<file path="src/rtl/uart_rx_engine.sv">
// uart_rx_engine: 8x-oversampled UART receiver with a valid/ready byte port.
// Build option: UART_RX_MAJORITY_VOTE_EN selects 2-of-3 majority bit sampling.
module uart_rx_engine #(
  parameter int DATA_BITS   = 8,
  parameter int SYNC_STAGES = 2
) (
  input  logic                 clk_i,
  input  logic                 arst_ni,
  input  logic                 enable_i,
  input  logic                 tick_8x_i,
  input  logic                 parity_en_i,
  input  logic                 parity_odd_i,
  input  logic                 two_stop_i,
  input  logic                 rx_i,
  output logic [DATA_BITS-1:0] rx_data_o,
  output logic                 rx_valid_o,
  input  logic                 rx_ready_i,
  output logic                 parity_err_o,
  output logic                 frame_err_o,
  output logic                 overrun_o,
  output logic                 busy_o
);

  localparam int CW = $clog2(DATA_BITS + 1);
  localparam logic [CW-1:0] LAST = CW'(DATA_BITS - 1);

  typedef enum logic [2:0] {
    IDLE,
    START,
    DATA,
    PARITY,
    STOP
  } state_t;

  state_t                 state;
  logic [SYNC_STAGES-1:0] sync_q;
  logic                   rx_s;
  logic [2:0]             tick_cnt;
  logic [2:0]             cnt_nxt;
  logic [CW-1:0]          bit_cnt;
  logic [DATA_BITS-1:0]   shift_q;
  logic                   par_acc;
  logic                   parity_bad;
  logic                   frame_bad;
  logic                   par_en_q;
  logic                   par_odd_q;
  logic                   two_stop_q;
  logic                   bit_stb;
  logic                   bit_val;

  // Bring the asynchronous line into the clock domain, idling high.
  always_ff @(posedge clk_i) begin
    if (!arst_ni) begin
      sync_q <= '1;
    end else begin
      sync_q <= {sync_q[SYNC_STAGES-2:0], rx_i};
    end
  end

  assign rx_s    = sync_q[SYNC_STAGES-1];
  assign cnt_nxt = tick_cnt + 3'd1;

`ifdef UART_RX_MAJORITY_VOTE_EN
  logic [1:0] vote_q;

  // Hold the count-3 and count-4 samples for the vote at count 5.
  always_ff @(posedge clk_i) begin
    if (!arst_ni) begin
      vote_q <= 2'b11;
    end else if (tick_8x_i && state != IDLE) begin
      if (cnt_nxt == 3'd3) vote_q[0] <= rx_s;
      if (cnt_nxt == 3'd4) vote_q[1] <= rx_s;
    end
  end

  assign bit_stb = tick_8x_i && (state != IDLE)
                   && (cnt_nxt == 3'd5);
  assign bit_val = (vote_q[0] & vote_q[1])
                 | (vote_q[0] & rx_s)
                 | (vote_q[1] & rx_s);
`else
  assign bit_stb = tick_8x_i && (state != IDLE)
                   && (cnt_nxt == 3'd4);
  assign bit_val = rx_s;
`endif

  // Frame deserialiser, error tracking and output handshake.
  always_ff @(posedge clk_i) begin
    if (!arst_ni) begin
      state        <= IDLE;
      busy_o       <= 1'b0;
      tick_cnt     <= '0;
      bit_cnt      <= '0;
      shift_q      <= '0;
      par_acc      <= 1'b0;
      parity_bad   <= 1'b0;
      frame_bad    <= 1'b0;
      par_en_q     <= 1'b0;
      par_odd_q    <= 1'b0;
      two_stop_q   <= 1'b0;
      rx_data_o    <= '0;
      rx_valid_o   <= 1'b0;
      parity_err_o <= 1'b0;
      frame_err_o  <= 1'b0;
      overrun_o    <= 1'b0;
    end else begin
      parity_err_o <= 1'b0;
      frame_err_o  <= 1'b0;
      overrun_o    <= 1'b0;
      if (rx_valid_o && rx_ready_i) rx_valid_o <= 1'b0;
      if (tick_8x_i && state != IDLE) tick_cnt <= cnt_nxt;

      if (!enable_i) begin
        state  <= IDLE;
        busy_o <= 1'b0;
      end else begin
        unique case (state)
          IDLE: begin
            if (tick_8x_i && !rx_s) begin
              state      <= START;
              busy_o     <= 1'b1;
              tick_cnt   <= '0;
              bit_cnt    <= '0;
              par_acc    <= 1'b0;
              parity_bad <= 1'b0;
              frame_bad  <= 1'b0;
              par_en_q   <= parity_en_i;
              par_odd_q  <= parity_odd_i;
              two_stop_q <= two_stop_i;
            end
          end
          START: begin
            if (bit_stb) begin
              if (bit_val) begin
                state  <= IDLE;
                busy_o <= 1'b0;
              end else begin
                state <= DATA;
              end
            end
          end
          DATA: begin
            if (bit_stb) begin
              shift_q <= {bit_val, shift_q[DATA_BITS-1:1]};
              par_acc <= par_acc ^ bit_val;
              if (bit_cnt == LAST) begin
                bit_cnt <= '0;
                state   <= par_en_q ? PARITY : STOP;
              end else begin
                bit_cnt <= bit_cnt + 1'b1;
              end
            end
          end
          PARITY: begin
            if (bit_stb) begin
              parity_bad <= (par_acc ^ bit_val) != par_odd_q;
              state      <= STOP;
            end
          end
          STOP: begin
            if (bit_stb) begin
              if (two_stop_q && bit_cnt == '0) begin
                bit_cnt   <= bit_cnt + 1'b1;
                frame_bad <= frame_bad | ~bit_val;
              end else begin
                state        <= IDLE;
                busy_o       <= 1'b0;
                parity_err_o <= parity_bad;
                frame_err_o  <= frame_bad | ~bit_val;
                if (!rx_valid_o || rx_ready_i) begin
                  rx_data_o  <= shift_q;
                  rx_valid_o <= 1'b1;
                end else begin
                  overrun_o <= 1'b1;
                end
              end
            end
          end
          default: begin
            state  <= IDLE;
            busy_o <= 1'b0;
          end
        endcase
      end
    end
  end

endmodule
</file>
<file path="config.mk">
export PLATFORM = ihp-sg13g2
export DESIGN_NAME = uart_rx_engine
export DESIGN_NICKNAME = d
export VERILOG_FILES = /design/src/rtl/uart_rx_engine.sv
export SDC_FILE = /design/constraint.sdc
export NUM_CORES = 1
export LEC_CHECK = 0
export ABC_CLOCK_PERIOD_IN_PS = 1600
export BUFFER_PORTS_ARGS = -buffer_cell sg13g2_buf_2
export CAP_MARGIN = 20
export CORE_MARGIN = 20
export CORE_UTILIZATION = 45
export CTS_CLUSTER_DIAMETER = 150
export DETAILED_ROUTE_END_ITERATION = 10
export MAX_ROUTING_LAYER = Metal4
export PLACE_DENSITY = 0.69
export SLEW_MARGIN = 20
export SYNTH_ARGS = -nofsm -noshare
export SYNTH_HDL_FRONTEND = slang
export SYNTH_SLANG_ARGS = --single-unit
</file>
<file path="constraint.sdc">
create_clock -name clk_i -period 1.6 [get_ports clk_i]
set_input_delay 0.32 -clock clk_i [delete_from_list [all_inputs] [get_ports clk_i]]
set_output_delay 0.32 -clock clk_i [all_outputs]
set_load 0.05 [all_outputs]
</file>
* Word-level counts from Yosys, hierarchy flattened
Index checks and enable logic that the tools add are counted.
** Word-level totals
- Flip-flop bits (word level) :: 39
- Latch bits :: 0
- Bits in writable memories :: 0
- ROM bits :: 0
- Memories :: 0
** Cells by class
- Add/subtract/negate cells :: 2
- Multiply operators :: 0
- Div/mod/pow operators :: 0
- $lt $le $gt $ge :: 0
- Equality and inequality tests :: 16
- Shifts and indexed selects :: 0
- Muxes and demuxes :: 41
- Bitwise operators :: 9
- Reduce and logical (&&, ||, !) cells :: 27
** Operators by type and width (count)
- $mux 3 :: 12
- $mux 4 :: 5
- $ne 2x2->1 const B :: 9
- $mux 1 :: 17
- $pmux 3 s5 :: 1
- $pmux 4 s3 :: 1
- $reduce_and 6->1 :: 2
- $reduce_and 5->1 :: 2
- $reduce_and 4->1 :: 2
- $not 1->1 :: 7
- $reduce_and 7->1 :: 1
- $eq 3x2->1 const B :: 2
- $eq 3x3->1 const B :: 2
- $pmux 1 s2 :: 3
- $reduce_and 3->1 :: 2
- $reduce_bool 2->1 :: 3
- $reduce_bool 3->1 :: 2
- $logic_and 1x1->1 :: 5
- $reduce_or 5->1 :: 1
- $add 4x1->4 const B :: 1
- $eq 4x3->1 const B :: 1
- $logic_not 4->1 :: 1
- $pmux 1 s4 :: 1
- $add 3x1->3 const B :: 1
- 10 further kinds :: 11

* Longest topological paths before layout
Gate-level depths: netlist of run 1.
- Depth in word-level cells :: 7
- Gate-level depth with buffers :: 8
- Mapped depth without buffers :: 5

* Worst setup path before layout of run 1
OpenSTA, ideal clock, no wires.
- Path type :: input -> register
- Start :: input tick_8x_i
- End :: register state[0]
- Setup time :: 0.122 ns
- Data arrival time :: 1.054 ns
- Setup slack :: 0.424 ns
- Cell stages on the path :: 5
- Path buffers :: 0
- Path through :: nor2b_2 and3_2 or2_1 a221oi_1 mux2_1
** On the way
- Longest elaborated chain between the ends :: 4
** RTL lines
- start, declared :: RTL line 10 : input logic tick_8x_i,
- $logic_and 1x1->1 :: RTL line 82 : assign bit_stb = tick_8x_i && (state != IDLE)
- $logic_and 1x1->1 :: RTL line 83 : && (cnt_nxt == 3'd4);
- $ne 2x2->1 (no line)
- $reduce_and 7->1 (no line) (*)
- end signal, assigned :: RTL line 148 : state <= par_en_q ? PARITY : STOP;
- end, declared :: RTL line 35 : state_t state;
Every way passes the cells marked *; elsewhere a longest branch is shown, timed or not.
A chain may end at the register's enable or synchronous reset.

* Worst setup path in the final report of run 1
- Start :: register state[0]
- End :: register shift_q[2]
** On the way
- Longest elaborated chain between the ends :: 4
** RTL lines
- $reduce_bool 3->1 :: RTL line 82
- $logic_and 1x1->1 :: RTL line 82
- $logic_and 1x1->1 :: RTL line 83
- $reduce_and 3->1 (no line) (*)
- end signal, assigned :: RTL line 144 : shift_q <= {bit_val, shift_q[DATA_BITS-1:1]};
- end, declared :: RTL line 41 : logic [DATA_BITS-1:0] shift_q;
Marks and branches as above.

==> results of run 1 <==
## registers in the layout, indices dropped and copies added, names as in the netlist
| name | flops |
|---|---|
| state | 3 |
| parity_err_o | 1 |
| busy_o | 1 |
| shift_q | 8 |
| rx_valid_o | 1 |
| tick_cnt | 3 |
| par_odd_q | 1 |
| frame_err_o | 1 |
| par_acc | 1 |
| sync_q | 2 |
| rx_data_o | 8 |
| overrun_o | 1 |
| parity_bad | 1 |
| frame_bad | 1 |
| par_en_q | 1 |
| two_stop_q | 1 |
| bit_cnt | 4 |
## cell type report
type	count	share of cell area [%]
Inverter	8	1.09
Timing Repair Buffer	36	6.92
Multi-Input combinational cell	167	38.1
Sequential cell	39	44.2
Tie cell	39	6.54
Clock inverter	1	0.126
Clock buffer	9	3.02
## final timing paths
kind              slack, ns  depth (start not counted)             startpoint                 endpoint
setup / recovery       0.33                          7  state[0]$_SDFFE_PN0P_  shift_q[2]$_SDFFE_PN0P_
hold / removal         0.25                          2                   rx_i     sync_q[0]$_SDFF_PN1_
setup reg to reg       0.33                          7  state[0]$_SDFFE_PN0P_  shift_q[2]$_SDFFE_PN0P_
hold reg to reg        0.28                          1   sync_q[0]$_SDFF_PN1_     sync_q[1]$_SDFF_PN1_
## cell families (layout without fill, tap and decap cells)
family          after synthesis  after routing  synth area share, %
xor+xnor                      6              6                 2.32
compound gates               40             40                 10.3
simple gates                115            115                 28.5
mux                           6              6                 2.90
flops                        39             39                 51.0
buf+inv                      19             54                 4.84
other cells                   1             39                0.194
## worst register-to-register path, delay by kind of cell (launching register included)
kind | cells | stage delay, ns
buf+inv | 3 | 0.42
simple gates | 3 | 0.41
flops | 1 | 0.26
compound gates | 1 | 0.06
## where the power goes
group	internal (mW)	switching (mW)	total [mW]
Combinational	0.0170	0.0354	0.0524
Clock	0.208	0.210	0.418
Sequential	1.32	0.00205	1.32
Total	1.54	0.247	1.79
## cell usage in the layout (no fill, tap or decap), types with 3 or more instances in the layout
master and count:
a21oi_1 16, mux2_1 6, buf_2 21, nand4_1 5
nor2_1 16, buf_1 15, buf_4 9, o21ai_1 17
inv_1 7, a22oi_1 3, or4_1 3, or2_1 4
or3_1 4, and2_1 6, nor3_1 8, nand3_1 13
dfrbpq_1 39, nand2_1 28, xor2_1 5, tiehi 39
nand2b_1 11
## per-layer routing
layer / routed length, microns / global-route usage [%]
Metal2: 3380 / 12.9
Metal3: 2590 / 8.03
Metal4: 97 / 0
Metal5: 0 / -
## stage by stage
stage | hold slack, ns | std cells | setup WS, ns | instance area (sq um)
floorplan | 0.253 | 264 | 0.424 | 4020
detailed placement | 0.260 | 289 | 0.246 | 4190
global route | 0.227 | 299 | 0.177 | 4330
finish | 0.249 | 299 | 0.330 | 4330
CTS | 0.240 | 299 | 0.320 | 4330
global placement | 0.255 | 289 | 0.278 | 4190
==> out/qor.txt, run 1 <==
Yosys Warn Count: 1
DRT antenna net count: 0
Cells after Synth: 226
final wirelength: 6.07 mm
Main synth FF type: dfrbpq_1
critical path's slowest cell: dfrbpq_1
FF+latch area: 1910 sq um
largest net degree at the start of global routing: 9
max-slew violations: 0
fin nets: 309
Site Rows: 23
crit-path max cell delay: 0.26 ns
max cap viols: 0
vias in the first global route: 1,658
gpl congestion: 0.576
Worst-Skew Late Latency: 0.22 ns
Setup Buffers After CTS: 0
final core occ: 54.8%
multi-input logic area: 1650 sq um
FMAX: 788 MHz
Seq/Total Area, Yosys: 51.0%
Yosys cell types: 38
Pre-Repair DR Iteration Count: 4
Power, Total: 1.79 mW
CTS tree: done
Via density: 5.39
crit path time final: 1.27 ns
die width: 131 microns
Core ar.: 7890 sq um
worst-path fanout max: 8
share of layout cells above drive strength 1: 14.4%
DRC violations left: 0
top cell type by total area after synthesis: dfrbpq_1
root buf cell: buf_4
Num Clock Sinks: 39
Worst-Margin Slew: 0.337 ns
fin crit share: 79.4%
die height: 131 microns
Netlist Area Pre-Place: 3750 sq um
P_leak: 236 nW
Final Skew: 0.00369 ns
chain of cells forming the critical path: inv_2, buf_1, nand2_1, nor3_2, buf_1, nand2b_1, a21oi_1
worst vdd ir: 2.30 mV
die area: 17,200 sq um
vias: 1,612
pins over their fanout limit: 0
number of synthesized register bits: 39
CTS buffer count: 9
cts repair resizes: 0
Hold Buf Count CTS: 0
Crit path arrival time: 1.37 ns
IO buf count: 21
n_taps: 0
crit path launch type: flip-flop
Ports: 22
final setup violating endpoints: 0
clk slew on worst S/H paths: 0.04 ns
RSZ-0062 raised after global routing: false
diode count: 0
outcome: finished clean
final setup TNS: 0 ns
Detailed Place HPWL: 4.75 mm
top cells by count, synth: dfrbpq_1 (39), nand2_1 (28), o21ai_1 (17)
count leader, synth: dfrbpq_1
CP delay by family, top: buffers and inverters
initial antenna violation count: 0
Area contributors post-synth: dfrbpq_1 (51%), nand2_1 (5.4%), o21ai_1 (4.1%)
CTS Buffer Depth: 2
drt wl/cell: 20.3 microns
First DRT Iteration DRCs: 46
Hold Fails Final Rpt: 0
Critical Path RT: 1.70 ns
GRT overflow: 0
hold crit path type: in2reg
CP dominant cell by count: buf_1
GRT Resource Usage Total: 7.07%
mean area per synthesized cell: 16.6 sq um
WS Path Type: reg2reg
Fill cells: 453
CP Capture Type: flip-flop
Area Overhead vs Synth: 15.4%
first-pass GRT wire length: 9.76 mm
CP Buf/Inv Count: 3
P per Cell Area: 413 nW/um^2
starting density of the core: 47.5%
Worst slew margin: 86.6%
top cell type's share of synthesized area: 51.0%
H-tree levels: 3
No activity file was read; power rests on OpenSTA's default activity.
==> run 2, diff against run 1 <==
--- a/config.mk
+++ b/config.mk
@@ -5,7 +5,7 @@
 export SDC_FILE = /design/constraint.sdc
 export NUM_CORES = 1
 export LEC_CHECK = 0
-export ABC_CLOCK_PERIOD_IN_PS = 1600
+export ABC_CLOCK_PERIOD_IN_PS = 1250
 export BUFFER_PORTS_ARGS = -buffer_cell sg13g2_buf_2
 export CAP_MARGIN = 20
 export CORE_MARGIN = 20
==> constraint.sdc (replaced) <==
create_clock -name clk_i -period 1.25 [get_ports clk_i]
set_input_delay 0.25 -clock clk_i [delete_from_list [all_inputs] [get_ports clk_i]]
set_output_delay 0.25 -clock clk_i [all_outputs]
set_load 0.05 [all_outputs]
==> run 2 against run 1 <==
Net effect:
- register-to-register slack got worse by 0.23 ns
- largest cell class unchanged
- sequential power increased by 28%
- global-route usage increased by 0.29 points
- first-iteration DRC count increased by 2.2%
- largest power group unchanged
- routed wire length increased by 4.7%
- via count increased by 4.7%
- critical path depth decreased by 2
- clock power increased by 29%
- sequential cell count unchanged
==> out/qor.txt, run 2 (same netlist as run 1, synthesis figures left out) <==
most frequent cells in the layout: dfrbpq_1 (39), tiehi (39), nand2_1 (28), buf_2 (23), buf_1 (21)
WS Path Type: reg2reg
max-slew violations: 0 (unchanged)
starting density of the core: 47.5% (unchanged)
clk slew on worst S/H paths: 0.04 ns (about the same)
die width: 131 microns (unchanged)
vias: 1,687 (+4.7%)
Site Rows: 23 (unchanged)
CP Capture Type: flip-flop
CTS buffer count: 9 (unchanged)
worst-path fanout max: 7 (-1)
Metal4 wire len: 63 microns (-35%)
fin nets: 319 (+3.2%)
vias in the first global route: 1,749 (+5.5%)
gpl congestion: 0.575 (-0.10%)
GRT Resource Usage Total: 7.36% (+0.29 points)
Critical R2R Capture: bit_cnt[0]$_SDFFE_PN0P_
initial antenna violation count: 0 (unchanged)
crit path time final: 1.15 ns (-0.124 ns)
worst vdd ir: 3.98 mV (+73%)
pins over their fanout limit: 0 (unchanged)
Critical Path RT: 1.35 ns (-0.35 ns)
FMAX: 873 MHz (+11%)
P_leak: 231 nW (-2.1%)
CTS tree: done
Worst-Skew Late Latency: 0.23 ns (about the same)
outcome: finished clean
Worst slew margin: 86.7% (+0.095 points)
hold slack final: 0.185 ns (-0.0645 ns)
IO buf count: 21 (unchanged)
DRT antenna net count: 0 (unchanged)
P per Cell Area: 519 nW/um^2 (+26%)
hold path start: rx_i
root buf cell: buf_4
Post-Layout Inst Area: 4430 sq um (+2.3%)
Final Skew: 0.00315 ns (-0.000542 ns)
Hold Fails Final Rpt: 0 (unchanged)
RSZ-0062 raised after global routing: false
Crit path arrival time: 1.25 ns (-0.12 ns)
Metal2 WL: 3.65 mm (+8.0%)
die area: 17,200 sq um (unchanged)
final setup violating endpoints: 0 (unchanged)
largest net degree at the start of global routing: 9 (unchanged)
critical path's slowest cell: or4_1
Pre-Repair DR Iteration Count: 4 (unchanged)
H-tree levels: 3 (unchanged)
R2R setup slack: 0.10 ns (-0.23 ns)
share of layout cells above drive strength 1: 15.2% (+0.83 points)
Setup Buffers After CTS: 0 (unchanged)
crit-path max cell delay: 0.22 ns (-0.04 ns)
cts repair resizes: 0 (unchanged)
Worst-Margin Slew: 0.334 ns (-0.00239 ns)
Hold Buf Count CTS: 0 (unchanged)
Register-to-Register Path Depth: 5 (-2)
crit path launch type: flip-flop
n_taps: 0 (unchanged)
highest routed layer: Metal4
fin crit share: 91.7% (+12 points)
GRT overflow: 0 (unchanged)
Via density: 5.46 (+1.3%)
routed wl Metal3: 2.64 mm (+2.0%)
drt wl/cell: 20.6 microns (+1.3%)
CTS Buffer Depth: 2 (unchanged)
Ports: 22 (unchanged)
Placed Cells: 298 (+3.1%)
First DRT Iteration DRCs: 47 (+2.2%)
Core ar.: 7890 sq um (unchanged)
Finished Layout Cells: 309 (+3.3%)
hold path depth: 2 (unchanged)
Num Clock Sinks: 39 (unchanged)
final wirelength: 6.36 mm (+4.7%)
Area Overhead vs Synth: 18.1%
max cap viols: 0 (unchanged)
Detailed Place HPWL: 4.98 mm (+4.8%)
diode count: 0 (unchanged)
Worst Hold End: sync_q[0]$_SDFF_PN1_
chain of cells forming the critical path: nor4_2, and2_1, a22oi_1, or4_1, a21oi_1
dpl cell area: 4280 sq um (+2.2%)
largest registers: rx_data_o x8, shift_q x8, bit_cnt x4
Worst R2R Start: bit_cnt[3]$_SDFFE_PN0P_
first-pass GRT wire length: 10.3 mm (+5.5%)
hold crit path type: in2reg
DRC violations left: 0 (unchanged)
die height: 131 microns (unchanged)
## run 2: per-stage QoR
stage                     setup TNS [ns]  total power, mW  util (%)  worst slack (ns)
after floorplan                        0             1.75         -             0.144
after detailed placement         -0.0160             1.78      54.3          -0.00706
after CTS                              0             2.32      56.0            0.0260
after global placement                 0             1.78      54.3            0.0210
final                                  0             2.30      56.1             0.104
after global routing                   0             2.37      56.1            0.0201
## run 2: critical path: cells and delay by family (launching register included)
kind            cells  cell delay [ns]
compound gates      2             0.28
flops               1             0.19
simple gates        3             0.56
## run 2: metal layers
metal	track usage, %	up-vias
Metal1	-	941
Metal2	13.7	728
Metal3	8.11	18
Metal4	0	0
Metal5	-	-
## run 2: worst max-delay path by stage
stage                                       start                        end  slack, ns
final                     bit_cnt[3]$_SDFFE_PN0P_    bit_cnt[0]$_SDFFE_PN0P_       0.10
after global routing       tick_cnt[2]$_SDFF_PN0_  rx_data_o[5]$_SDFFE_PN0P_       0.02
after CTS                   state[2]$_SDFFE_PN0P_      state[2]$_SDFFE_PN0P_       0.03
after detailed placement                tick_8x_i      state[2]$_SDFFE_PN0P_     -0.007
after global placement                  tick_8x_i      state[1]$_SDFFE_PN0P_       0.02
after floorplan             state[0]$_SDFFE_PN0P_      state[0]$_SDFFE_PN0P_       0.14
## run 2: final cells by class
cell class,count,area [sq um]
repair buffers,46,399
clock inverters,1,5.44
fillers,455,3460
multi-input cells,167,1650
flip-flops and latches,39,1910
clock buffers,9,131
inverters,8,47.2
tie cells,39,283
## run 2: report_power, final
part / internal (mW) / switching (mW)
clock: 0.266 / 0.275
sequential: 1.68 / 0.00238
combinational: 0.0237 / 0.0465
total: 1.97 / 0.323
==> run 3, diff against run 2 <==
--- a/config.mk
+++ b/config.mk
@@ -5,6 +5,7 @@
 export SDC_FILE = /design/constraint.sdc
 export NUM_CORES = 1
 export LEC_CHECK = 0
+export ABC_AREA = 1
 export ABC_CLOCK_PERIOD_IN_PS = 1250
 export BUFFER_PORTS_ARGS = -buffer_cell sg13g2_buf_2
 export CAP_MARGIN = 20
==> run 3 against run 2 <==
Net effect:
- hold slack worse by 0.0068 ns
- largest power group unchanged
- critical path type unchanged
- setup slack worse by 0.065 ns
- utilization is 2.1 points higher
- register-to-register slack worse by 0.06 ns
- global-route usage is 0.50 points lower
==> out/qor.txt, run 3 <==
GRT Resource Usage Total: 6.86% (-0.50 points)
outcome: finished clean
final wirelength: 5.98 mm (-5.9%)
Critical Path RT: 1.36 ns (about the same)
Crit path arrival time: 1.32 ns (+0.07 ns)
GRT overflow: 0 (unchanged)
P_leak: 222 nW (-3.7%)
starting density of the core: 47.2% (-0.35 points)
clk slew on worst S/H paths: 0.05 ns (about the same)
Finished Layout Cells: 355 (+15%)
mean area per synthesized cell: 14.4 sq um (-13%)
chain of cells forming the critical path: inv_8, nand2_2, nand3_1, nor2b_2, nand2_2, nor2_2, nand2_2, nor2b_2, buf_8, nor2_1, nor2_2
die height: 131 microns (-0.26%)
hold path depth: 2 (unchanged)
worst vdd ir: 16.2 mV (+310%)
fin nets: 359 (+13%)
Main synth FF type: dfrbpq_1
R2R setup slack: 0.04 ns (-0.06 ns)
Pre-Repair DR Iteration Count: 4 (unchanged)
final setup violating endpoints: 0 (unchanged)
CP dominant cell by count: nand2_2
Area contributors post-synth: dfrbpq_1 (51%), nor2_1 (9.8%), nand2_1 (8.0%)
first-pass GRT wire length: 9.58 mm (-7.0%)
root buf cell: buf_4
DRC violations left: 0 (unchanged)
Netlist Area Pre-Place: 3720 sq um (-0.73%)
count leader, synth: nor2_1
Cells after Synth: 258 (+14%)
n_taps: 0 (unchanged)
Seq/Total Area, Yosys: 51.3% (+0.37 points)
Metal2 WL: 3.12 mm (-15%)
initial antenna violation count: 0 (unchanged)
hold crit path type: in2reg
Worst-Margin Slew: 0.221 ns (-0.114 ns)
drt wl/cell: 16.9 microns (-18%)
top cells by count, synth: nor2_1 (50), nand2_1 (41), dfrbpq_1 (39)
crit path time final: 1.21 ns (+0.0645 ns)
FMAX: 826 MHz (-5.3%)
most frequent cells in the layout: nor2_1 (41), tiehi (39), nand2_1 (37), dfrbpq_1 (37), inv_1 (34)
Num Clock Sinks: 39 (unchanged)
max-slew violations: 0 (unchanged)
Critical R2R Capture: rx_data_o[7]$_SDFFE_PN0P_
Worst R2R Start: state[2]$_SDFFE_PN0P_
CTS Buffer Depth: 2 (unchanged)
CP delay by family, top: simple AND/OR/NAND/NOR gates
CP Buf/Inv Count: 2 (+2)
top cell type's share of synthesized area: 51.3% (+0.37 points)
vias in the first global route: 1,760 (+0.63%)
First DRT Iteration DRCs: 66 (+40%)
final setup TNS: 0 ns (unchanged)
Worst slew margin: 91.2% (+4.5 points)
gpl congestion: 0.593 (+3.1%)
most common cell after layout, fill and taps aside: nor2_1
Yosys Warn Count: 1 (unchanged)
CP Capture Type: flip-flop
die area: 17,100 sq um (-0.51%)
hold path start: rx_i
Ports: 22 (unchanged)
largest net degree at the start of global routing: 9 (unchanged)
Register-to-Register Path Depth: 11 (+6)
Worst-Skew Late Latency: 0.23 ns (about the same)
crit-path max cell delay: 0.23 ns (about the same)
Site Rows: 23 (unchanged)
CTS buffer count: 9 (unchanged)
pins over their fanout limit: 0 (unchanged)
largest registers: rx_data_o x8, shift_q x8, bit_cnt x4
hold slack final: 0.178 ns (-0.00680 ns)
Area Overhead vs Synth: 23.4%
critical path's slowest cell: dfrbpq_2
RSZ-0062 raised after global routing: true
Worst Hold End: sync_q[0]$_SDFF_PN1_
fin crit share: 96.8% (+5.2 points)
final core occ: 58.2% (+2.1 points)
max cap viols: 0 (unchanged)
WS Path Type: reg2reg
number of synthesized register bits: 39 (unchanged)
IO buf count: 21 (unchanged)
Metal4 wire len: 153 microns (+140%)
Detailed Place HPWL: 4.52 mm (-9.2%)
routed wl Metal3: 2.71 mm (+2.7%)
Final Skew: 0.00736 ns (+0.00421 ns)
Placed Cells: 328 (+10%)
top cell type by total area after synthesis: dfrbpq_1
Via density: 5.03 (-8.0%)
diode count: 0 (unchanged)
vias: 1,784 (+5.7%)
crit path launch type: flip-flop
CTS tree: done
Yosys cell types: 23 (-39%)
DRT antenna net count: 0 (unchanged)
Fill cells: 459 (+0.88%)
Power, Total: 2.67 mW (+16%)
H-tree levels: 3 (unchanged)
share of layout cells above drive strength 1: 19.7% (+4.5 points)
P per Cell Area: 582 nW/um^2 (+12%)
die width: 131 microns (-0.26%)
Core ar.: 7890 sq um (unchanged)
worst-path fanout max: 8 (+1)
Hold Fails Final Rpt: 0 (unchanged)
-- run 3: area by class of cell --
class | count | area (sq um) | area share, %
clock inverters | 1 | 5.44 | 0.119
clock buffers | 15 | 174 | 3.79
repair buffers | 49 | 437 | 9.52
inverters | 35 | 209 | 4.54
flip-flops and latches | 39 | 1910 | 41.7
tie cells | 39 | 283 | 6.16
multi-input cells | 177 | 1570 | 34.2
-- run 3: what timing repair did --
item | CTS | global route
setup buffers | 0 | 11
hold buffers | 0 | 0
setup endpoints to repair | 2 | 26
gates resized for setup | 1 | 21
pin swaps | 0 | 14
-- run 3: cells by family (layout without fill, tap and decap cells) --
group	Yosys count	in the layout	synth area share [%]
buffers and inverters	41	100	7.56
other	1	39	0.195
AOI/OAI and AO/OA	22	22	5.36
xor gates and xnor gates	3	3	1.17
and+or+nand+nor	152	152	34.4
DFF	39	39	51.3
-- run 3: worst max-delay path by stage --
stage                                      from                   endpoint  depth (start not counted)
after floorplan           state[0]$_SDFFE_PN0P_  rx_data_o[0]$_SDFFE_PN0P_                         11
after global placement                tick_8x_i    bit_cnt[0]$_SDFFE_PN0P_                         10
after detailed placement              tick_8x_i    bit_cnt[0]$_SDFFE_PN0P_                         10
after CTS                 state[2]$_SDFFE_PN0P_  rx_data_o[5]$_SDFFE_PN0P_                         10
after global routing      state[0]$_SDFFE_PN0P_  rx_data_o[7]$_SDFFE_PN0P_                         11
final                     state[2]$_SDFFE_PN0P_  rx_data_o[7]$_SDFFE_PN0P_                         11
-- run 3: worst register-to-register path, stage by stage (launching register included) --
cell and delay (ns):
dfrbpq_2 0.23, inv_8 0.03, nand2_2 0.04, nand3_1 0.11
nor2b_2 0.11, nand2_2 0.08, nor2_2 0.14, nand2_2 0.09
nor2b_2 0.07, buf_8 0.10, nor2_1 0.04, nor2_2 0.05
-- run 3: power by group --
group          switching, mW  internal [mW]
Clock                  0.291          0.320
Combinational          0.198          0.119
Sequential            0.0149           1.73
-- run 3: stage by stage --
step / instance area, sq um / worst slack (ns)
final: 4590 / 0.0397
after global routing: 4590 / -0.0582
after CTS: 4420 / 0.00126
after detailed placement: 4240 / -0.0127
after global placement: 4240 / -0.000707
after floorplan: 4000 / 0.00167
-- run 3: metal layers --
metal   share of wire, %  up-vias  GRT usage [%]
Metal1                 -      992              -
Metal5                 0        -              -
Metal2                52      763           11.7
Metal4               2.6        0              0
Metal3                45       29           8.39
